**src/rtl/pcap_capture_pkg.sv**
```systemverilog
// Shared types and constants for the pcap position-capture path.
package pcap_capture_pkg;

  localparam int unsigned ERR_W = 2;

  typedef enum logic [1:0] {
    IDLE,
    ARMED,
    ENABLED,
    FLUSH
  } state_t;

  localparam logic [ERR_W-1:0] ERR_OK      = 2'd0;
  localparam logic [ERR_W-1:0] ERR_OVERRUN = 2'd1;
  localparam logic [ERR_W-1:0] ERR_DISARM  = 2'd2;

  localparam logic FRAMING_DELTA = 1'b0;
  localparam logic FRAMING_LATCH = 1'b1;

endpackage

```
**src/rtl/pcap_sample_serialiser.sv**
```systemverilog
// Holds one captured sample and streams its masked channels, lowest index first,
// over a registered valid/ready word interface.
module pcap_sample_serialiser #(
  parameter int unsigned NCHAN = 8,
  parameter int unsigned DW    = 32
) (
  input  logic                clk_i,
  input  logic                reset_i,
  input  logic                clear_i,
  input  logic                load_i,
  input  logic [NCHAN*DW-1:0] data_i,
  input  logic [NCHAN-1:0]    mask_i,
  output logic [DW-1:0]       dat_o,
  output logic                dat_valid_o,
  input  logic                dat_ready_i,
  output logic                busy_c
);

  localparam int unsigned IW = (NCHAN > 1) ? $clog2(NCHAN) : 1;

  logic [DW-1:0]    data_q [NCHAN];
  logic [NCHAN-1:0] pend_q;
  logic [IW-1:0]    sel_c;
  logic             found_c;

  // Lowest pending channel wins.
  always_comb begin
    sel_c   = '0;
    found_c = 1'b0;
    for (int k = 0; k < NCHAN; k++) begin
      if (pend_q[k] && !found_c) begin
        sel_c   = IW'(k);
        found_c = 1'b1;
      end
    end
  end

  assign busy_c = found_c || dat_valid_o;

  always_ff @(posedge clk_i) begin
    if (reset_i) begin
      for (int k = 0; k < NCHAN; k++) data_q[k] <= '0;
      pend_q      <= '0;
      dat_o       <= '0;
      dat_valid_o <= 1'b0;
    end else if (clear_i) begin
      pend_q      <= '0;
      dat_valid_o <= 1'b0;
    end else if (load_i) begin
      for (int k = 0; k < NCHAN; k++) data_q[k] <= data_i[k*DW +: DW];
      pend_q <= mask_i;
    end else if (!dat_valid_o || dat_ready_i) begin
      // Output register refills only once the current word has been taken.
      if (found_c) begin
        dat_o         <= data_q[sel_c];
        dat_valid_o   <= 1'b1;
        pend_q[sel_c] <= 1'b0;
      end else begin
        dat_valid_o <= 1'b0;
      end
    end
  end

endmodule

```
**src/rtl/pcap_frame_capture.sv**
```systemverilog
// Arm/enable/capture sequencing, per-channel framing and sample counting for the
// pcap position path; captured samples are handed to the word serialiser.
module pcap_frame_capture
  import pcap_capture_pkg::*;
#(
  parameter int unsigned NCHAN = 8,
  parameter int unsigned DW    = 32,
  parameter int unsigned CNT_W = 32
) (
  input  logic                clk_i,
  input  logic                reset_i,
  input  logic                arm_i,
  input  logic                disarm_i,
  input  logic                enable_i,
  input  logic                frame_i,
  input  logic                capture_i,
  input  logic [NCHAN*DW-1:0] posn_i,
  input  logic [NCHAN-1:0]    capture_mask_i,
  input  logic [NCHAN-1:0]    framing_mask_i,
  input  logic                framing_enable_i,
  input  logic                framing_mode_i,
  output logic [DW-1:0]       dat_o,
  output logic                dat_valid_o,
  input  logic                dat_ready_i,
  output logic                active_o,
  output logic                done_o,
  output logic [1:0]          err_o,
  output logic [CNT_W-1:0]    sample_count_o
);

  state_t              state_q, state_d;
  logic                enable_prev, frame_prev, capture_prev;
  logic                enable_rise_c, enable_fall_c, frame_rise_c, capture_rise_c;
  logic                load_c, clear_c, done_c, arm_c, busy_c;
  logic [ERR_W-1:0]    err_d;
  logic [DW-1:0]       frame_latch_q [NCHAN];
  logic [NCHAN*DW-1:0] snap_c;

  always_ff @(posedge clk_i) begin
    if (reset_i) begin
      enable_prev  <= 1'b0;
      frame_prev   <= 1'b0;
      capture_prev <= 1'b0;
    end else begin
      enable_prev  <= enable_i;
      frame_prev   <= frame_i;
      capture_prev <= capture_i;
    end
  end

  assign enable_rise_c  = enable_i && !enable_prev;
  assign enable_fall_c  = !enable_i && enable_prev;
  assign frame_rise_c   = frame_i && !frame_prev;
  assign capture_rise_c = capture_i && !capture_prev;

  // Snapshot reads the latch before this cycle's frame edge can update it.
  always_ff @(posedge clk_i) begin
    if (reset_i || arm_c) begin
      for (int k = 0; k < NCHAN; k++) frame_latch_q[k] <= '0;
    end else if (frame_rise_c) begin
      for (int k = 0; k < NCHAN; k++) frame_latch_q[k] <= posn_i[k*DW +: DW];
    end
  end

  always_comb begin
    snap_c = '0;
    for (int k = 0; k < NCHAN; k++) begin
      if (framing_enable_i && framing_mask_i[k]) begin
        case (framing_mode_i)
          FRAMING_DELTA: snap_c[k*DW +: DW] = posn_i[k*DW +: DW] - frame_latch_q[k];
          FRAMING_LATCH: snap_c[k*DW +: DW] = frame_latch_q[k];
          default:       snap_c[k*DW +: DW] = posn_i[k*DW +: DW];
        endcase
      end else begin
        snap_c[k*DW +: DW] = posn_i[k*DW +: DW];
      end
    end
  end

  always_ff @(posedge clk_i) begin
    if (reset_i) state_q <= IDLE;
    else         state_q <= state_d;
  end

  always_comb begin
    state_d = state_q;
    err_d   = err_o;
    load_c  = 1'b0;
    clear_c = 1'b0;
    done_c  = 1'b0;
    arm_c   = 1'b0;
    case (state_q)
      IDLE: begin
        if (arm_i) begin
          state_d = ARMED;
          err_d   = ERR_OK;
          arm_c   = 1'b1;
        end
      end
      ARMED: begin
        if (disarm_i) begin
          state_d = IDLE;
          err_d   = ERR_DISARM;
          clear_c = 1'b1;
          done_c  = 1'b1;
        end else if (enable_rise_c) begin
          state_d = ENABLED;
        end
      end
      ENABLED: begin
        if (disarm_i) begin
          state_d = IDLE;
          err_d   = ERR_DISARM;
          clear_c = 1'b1;
          done_c  = 1'b1;
        end else begin
          if (capture_rise_c) begin
            if (busy_c) begin
              state_d = FLUSH;
              err_d   = ERR_OVERRUN;
            end else begin
              load_c = 1'b1;
            end
          end
          if (enable_fall_c) state_d = FLUSH;
        end
      end
      FLUSH: begin
        if (disarm_i) begin
          state_d = IDLE;
          err_d   = ERR_DISARM;
          clear_c = 1'b1;
          done_c  = 1'b1;
        end else if (!busy_c) begin
          state_d = IDLE;
          done_c  = 1'b1;
        end
      end
      default: state_d = IDLE;
    endcase
  end

  always_ff @(posedge clk_i) begin
    if (reset_i) begin
      active_o       <= 1'b0;
      done_o         <= 1'b0;
      err_o          <= ERR_OK;
      sample_count_o <= '0;
    end else begin
      active_o <= (state_d != IDLE);
      done_o   <= done_c;
      err_o    <= err_d;
      if (arm_c) sample_count_o <= '0;
      else if (load_c && (sample_count_o != '1)) sample_count_o <= sample_count_o + CNT_W'(1);
    end
  end

  pcap_sample_serialiser #(
    .NCHAN (NCHAN),
    .DW    (DW)
  ) u_serialiser (
    .clk_i       (clk_i),
    .reset_i     (reset_i),
    .clear_i     (clear_c),
    .load_i      (load_c),
    .data_i      (snap_c),
    .mask_i      (capture_mask_i),
    .dat_o       (dat_o),
    .dat_valid_o (dat_valid_o),
    .dat_ready_i (dat_ready_i),
    .busy_c      (busy_c)
  );

endmodule

```
**config.mk**
```make
export PLATFORM = asap7
export DESIGN_NAME = pcap_frame_capture
export DESIGN_NICKNAME = d
export VERILOG_FILES = /design/src/rtl/pcap_capture_pkg.sv /design/src/rtl/pcap_sample_serialiser.sv /design/src/rtl/pcap_frame_capture.sv
export SDC_FILE = /design/constraint.sdc
export NUM_CORES = 2
export LEC_CHECK = 0
export BUFFER_PORTS_ARGS = -buffer_cell BUFx4_ASAP7_75t_R
export CORE_MARGIN = 1.5
export CORE_UTILIZATION = 45
export CORNER = BC
export DETAILED_ROUTE_END_ITERATION = 12
export PLACE_DENSITY = 0.7
export SYNTH_ARGS = -nofsm -noshare
export SYNTH_HDL_FRONTEND = slang
export SYNTH_SLANG_ARGS = --single-unit
```
**constraint.sdc**
```tcl
# times in ps, capacitances in fF
create_clock -name clk_i -period 390 [get_ports clk_i]
set_clock_uncertainty 20 [all_clocks]
set_input_delay 19.5 -clock clk_i [delete_from_list [all_inputs] [get_ports clk_i]]
set_output_delay 19.5 -clock clk_i [all_outputs]
set_load 3 [all_outputs]
```
# ---- Word level (Yosys, flattened, before mapping)
# Memory sizes are Yosys's and may differ from the RTL's. A register that Yosys moved wholly into a read port is not among the register bits.
# Index checks and enable logic that the tools add are counted.
dict set report word_totals {
  reg_bits 50
  ramBits 512
  output_inout_bits 69
  word_cells 191
  mem_count 2
}
dict set report op_classes {
  addsub 9
  magnitude_cmp 2
  n_eq_ne 8
  muxes 90
  bitwise_logic 21
  n_reduce_logical 49
}
# memory depth word_bits read_ports rd_clocked_by_memory_dff wr line_no
set memory_table {}
lappend memory_table {frame_latch_q 8 32 8 0 8 pcap_frame_capture.sv:36} ;# logic [DW-1:0] frame_latch_q [NCHAN];
lappend memory_table {u_serialiser.data_q 8 32 1 1 8 pcap_sample_serialiser.sv:21} ;# logic [DW-1:0] data_q [NCHAN];
# op count
set ops {}
lappend ops {{$mux 32} 24}
lappend ops {{$pmux 32 s2} 8}
lappend ops {{$sub 32x32->32} 8}
lappend ops {{$add 32x1->32 const B} 1}
lappend ops {{$mux 2} 16}
lappend ops {{$ne 32x32->1 const B} 1}
lappend ops {{$mux 1} 31}
lappend ops {{$mux 8} 3}
lappend ops {{$logic_and 1x1->1} 21}
lappend ops {{$or 1x1->1} 16}
lappend ops {{$logic_not 1->1} 12}
lappend ops {{$mux 3} 4}
lappend ops {{$and 8x8->8} 1}
lappend ops {{$not 8->8} 1}
lappend ops {{$pmux 2 s4} 1}
lappend ops {{$reduce_and 4->1} 2}
lappend ops {{$reduce_or 2->1} 4}
lappend ops {{$ne 3x3->1 const B} 2}
lappend ops {{$pmux 2 s3} 1}
lappend ops {{$reduce_bool 2->1} 3}
lappend ops {{$eq 2x2->1 const B} 2}
lappend ops {{$lt 3x4->1 const B} 1}
lappend ops {{$reduce_and 2->1} 2}
lappend ops {{$demux 1 s3} 1}
lappend ops {{9 further kinds} 13}

# ---- Depth between registers and ports, before layout
dict set report depth {
  ltp_word 32
  mapped_depth 12
  depth_no_buf 11
}

# ---- Hierarchy
# A second synthesis with hierarchy kept.
dict set report hier_totals {
  cells_unflattened 7131
  hier_area_um2 823.668
}
# module n_inst cells_per_inst area_per_inst_um2
set by_module_without_submodules {}
lappend by_module_without_submodules {pcap_frame_capture 1 5685 617.128}
lappend by_module_without_submodules {pcap_sample_serialiser 1 1446 206.540}

# ---- Least setup slack after synthesis
# Ideal clock, no wire load.
dict set report synth_timing {
  path_kind {register to register}
  startpoint {reg sample_count_o[1]}
  endpoint {reg sample_count_o[29]}
  setup_ps 15.2
  arrival_ps 295.7
  required_time_ps 354.8
  slack_ps 59.1
  path_stages_with_launch 10
  n_path_buf 0
  period_less_slack_ps 330.9
  path_cell_list {DFFHQNx1 -> OR4x1 -> OR4x1 -> OR4x1 -> OR5x1 -> OR3x2 -> OR4x1 -> OR2x2 -> NAND2x1 -> AND3x2}
}
dict set report synth_between {
  elab_chain_len 2
  elab_cells_between_ends 3
  cone_classes {1 x add/sub; 1 x eq/ne; 1 x reduce/logical}
}
# element line_no
set synth_rtl {}
lappend synth_rtl {{start, declared} pcap_frame_capture.sv:28} ;# output logic [CNT_W-1:0] sample_count_o
lappend synth_rtl {{start signal, assigned} pcap_frame_capture.sv:154} ;# else if (load_c && (sample_count_o != '1)) sample_count_o <= sample_count_o + CNT_W'(1);
lappend synth_rtl {{parallel branches: the longest is 2 deep, another holds $add 32x1->32} --}
# Several ways; the timed one is not identified.
# A chain may end at the register's enable or synchronous reset.

==> flow_summary.toml <==
[grt]
grt-ovfl-total = 0
grt_first_pass_wirelength_mm = 37.6
m2_usage_pct = 31.1
grtUsageTotal_pct = 13.8
m3_usage_pct = 29.5
grt_pass1_vias = 67500
grt.busiest_layer = "M2"
use_m4_pct = 2.68
grt_max_degree = 90

[final_layout]
antenna_cells = 0
layout_common_cells = "BUFx2, AO21x1, NAND2x1, OA211x2, INVx1"
syn_to_final_growth_pct = 16.9
layout_commonest_cell = "BUFx2"
drive_gt1_share_pct = 45.5
fin_cells = 9053
fin_nets = 8921

[die]
rows = 158
dieHeight_um = 45.9
coreArea_um2 = 1830
dieArea_um2 = 2110
pin_count = 351
start_util_pct = 45.3
fp.dieW_um = 45.9

[critical_path]
cp_data_arrival_time_ps = 419
cp.required_ps = 435
start_kind = "flop"
endpoint_kind = "flop"
crit_fanout = 44
crit_type = "reg2reg"

[route]
wire_per_inst_um = 2.83
dr.pass1.iters = 4
ant_nets = 0
drt_iter0_drc = 2082
drc = 0
vias_per_cell = 8.45
route.vias.total = 76500
wirelength_mm = 25.6

[placement]
port-buffer-count = 350
place_ws_ps = 32.8
place_hpwl_mm = 18.2
gp_congestion = 0.617
dp_cells = 7526

[power_and_ir_drop]
leakage_nw = 661
ir_worst_vdd_mv = 8.16
p_total_mw = 7.91
power_density_nw_per_um2 = 8170

[clocking]
clockBufferDepth = 3
numCtsBuffers = 38
cts.repair.resized = 0
cts-htree-levels = 2
clk_pin_slew_worst_paths_ps = 17
ctsHoldBuffers = 1461
post-cts-setup-buffer-count = 0
root_buffer = "BUFx16f"
clk_latency_ps = 76
cts_tree = "done"
cts_num_sinks = 594

[timing]
setup_viol = 0
period_needed_ps = 374
finalHoldViolCount = 0
slew_viol_final = 0
min_period_over_period_pct = 96.0
rsz0062_at_grt = "no"
worst_pin_slew_ps = 211
clock.fmax_mhz = 2670
fin_ws_ps = 15.6
slew_headroom_pct = 33.9
fin_tns_setup_ps = 0

[synthesis]
ys_seq_area_share_pct = 20.9
syn_nets = 7650
syn_inst = 7360
async_reset_ff_share_pct = 0
avgSynthCellArea_um2 = 0.113
synth.distinct_cells = 43
yosys_warnings = 1
synth.cell_area_um2 = 828
ys_ff_latch = 594
ys.flop_type = "DFFHQNx1"

[hold_path]
hold_path_class = "in2reg"

[flow_run]
drv_cap = 0

[outcome]
status = "finished clean"
worst max-delay path, cell delays in order, from the launching register on:
cell and delay (ps):
DFFHQNx1 54, AND4x1 37, BUFx3 33, AND3x1 36, AND4x1 30, AND2x4 44
BUFx6f 34, OAI21x1 12, BUFx2 16, AOI22x1 10, BUFx2 15
path summary, 6_finish.rpt:
kind / startpoint / end / depth (start not counted) / slack (ps)
worst max register to register: u_serialiser.pend_q[2] / u_serialiser.data_q[5][12] / 10 / 16
worst min-delay path: posn_i[188] / frame_latch_q[1][60] / 6 / 10
worst max-delay path: u_serialiser.pend_q[2] / u_serialiser.data_q[5][12] / 10 / 16
worst min register to register: u_serialiser.data_q[5][18] / u_serialiser.data_q[5][18] / 1 / 17
flip-flops by register name, indices dropped and copies added, names as in the netlist, 2 cells and up:
signal	count
frame_latch_q	256
err_o	2
u_serialiser.pend_q	8
state_q	2
u_serialiser.dat_o	32
u_serialiser.data_q	256
sample_count_o	32
kinds of logic after synthesis:
logic type / Yosys count / synth area share (%)
AOI/OAI and AO/OA: 2481 / 34.3
adders and majority gates: 145 / 2.37
buffers and inverters: 1315 / 9.45
DFF: 594 / 20.9
and+or+nand+nor: 2574 / 28.1
xor gates and xnor gates: 251 / 4.86
synthesized netlist by cell type, drive strengths merged (11+ instances only):
library cell	n	area, um^2
NAND2	638	55.8
OR5	29	3.38
AND2	425	37.2
AO32	55	6.42
AND4	104	10.6
AOI22	67	9.77
OR4	83	8.47
NAND3	33	5.29
OA21	226	23.1
MAJ	137	18.0
AOI221	18	3.67
OR2	170	14.9
OA31	11	2.41
AO21	758	66.3
INV	611	26.7
OR3	403	35.3
AOI211	49	8.57
AO221	137	20.0
OAI22	48	7.00
NOR3	17	2.73
AOI21	118	13.8
AO211	25	5.83
XNOR2	20	3.21
NOR2	243	21.3
OA22	23	3.35
BUF	704	51.5
OAI21	194	22.6
OA211	635	74.1
AO22	93	12.2
DFFHQN	594	173
AND3	419	36.7
XOR2	231	37.0
layer usage:
layer / routed length [um] / up-vias
M3: 12800 / 5646
M2: 8720 / 41500
M6: 6 / 4
M5: 1050 / 12
M4: 3000 / 573
M1: - / 28700
M7: 15 / -
cell type report:
class | instances | area [um^2]
Fill cell | 9597 | 861
Multi-Input combinational cell | 5451 | 577
Sequential cell | 594 | 173
Timing Repair Buffer | 1935 | 156
Inverter | 611 | 26.8
Clock buffer | 55 | 21.5
Tap cell | 396 | 11.5
Clock inverter | 11 | 2.78
metrics by stage:
| step | cell area [um^2] | utilization, % | hold WS, ps |
|---|---|---|---|
| after floorplan | 828 | - | 1.65 |
| after global placement | 838 | 45.8 | 16.4 |
| after detailed placement | 838 | 45.8 | 16.6 |
| after CTS | 968 | 52.9 | 0.00127 |
| after global routing | 968 | 52.9 | 6.03 |
| final | 968 | 52.9 | 10.4 |
report_power, final:
| group | leakage (nW) | total (mW) | switching [mW] | internal [mW] |
|---|---|---|---|---|
| Combinational | 540 | 2.64 | 1.28 | 1.36 |
| Clock | 23.4 | 2.68 | 0.997 | 1.68 |
| Sequential | 97.4 | 2.59 | 0.186 | 2.40 |
| Total | 661 | 7.91 | 2.46 | 5.44 |
Power figures use the tool's default switching activity.
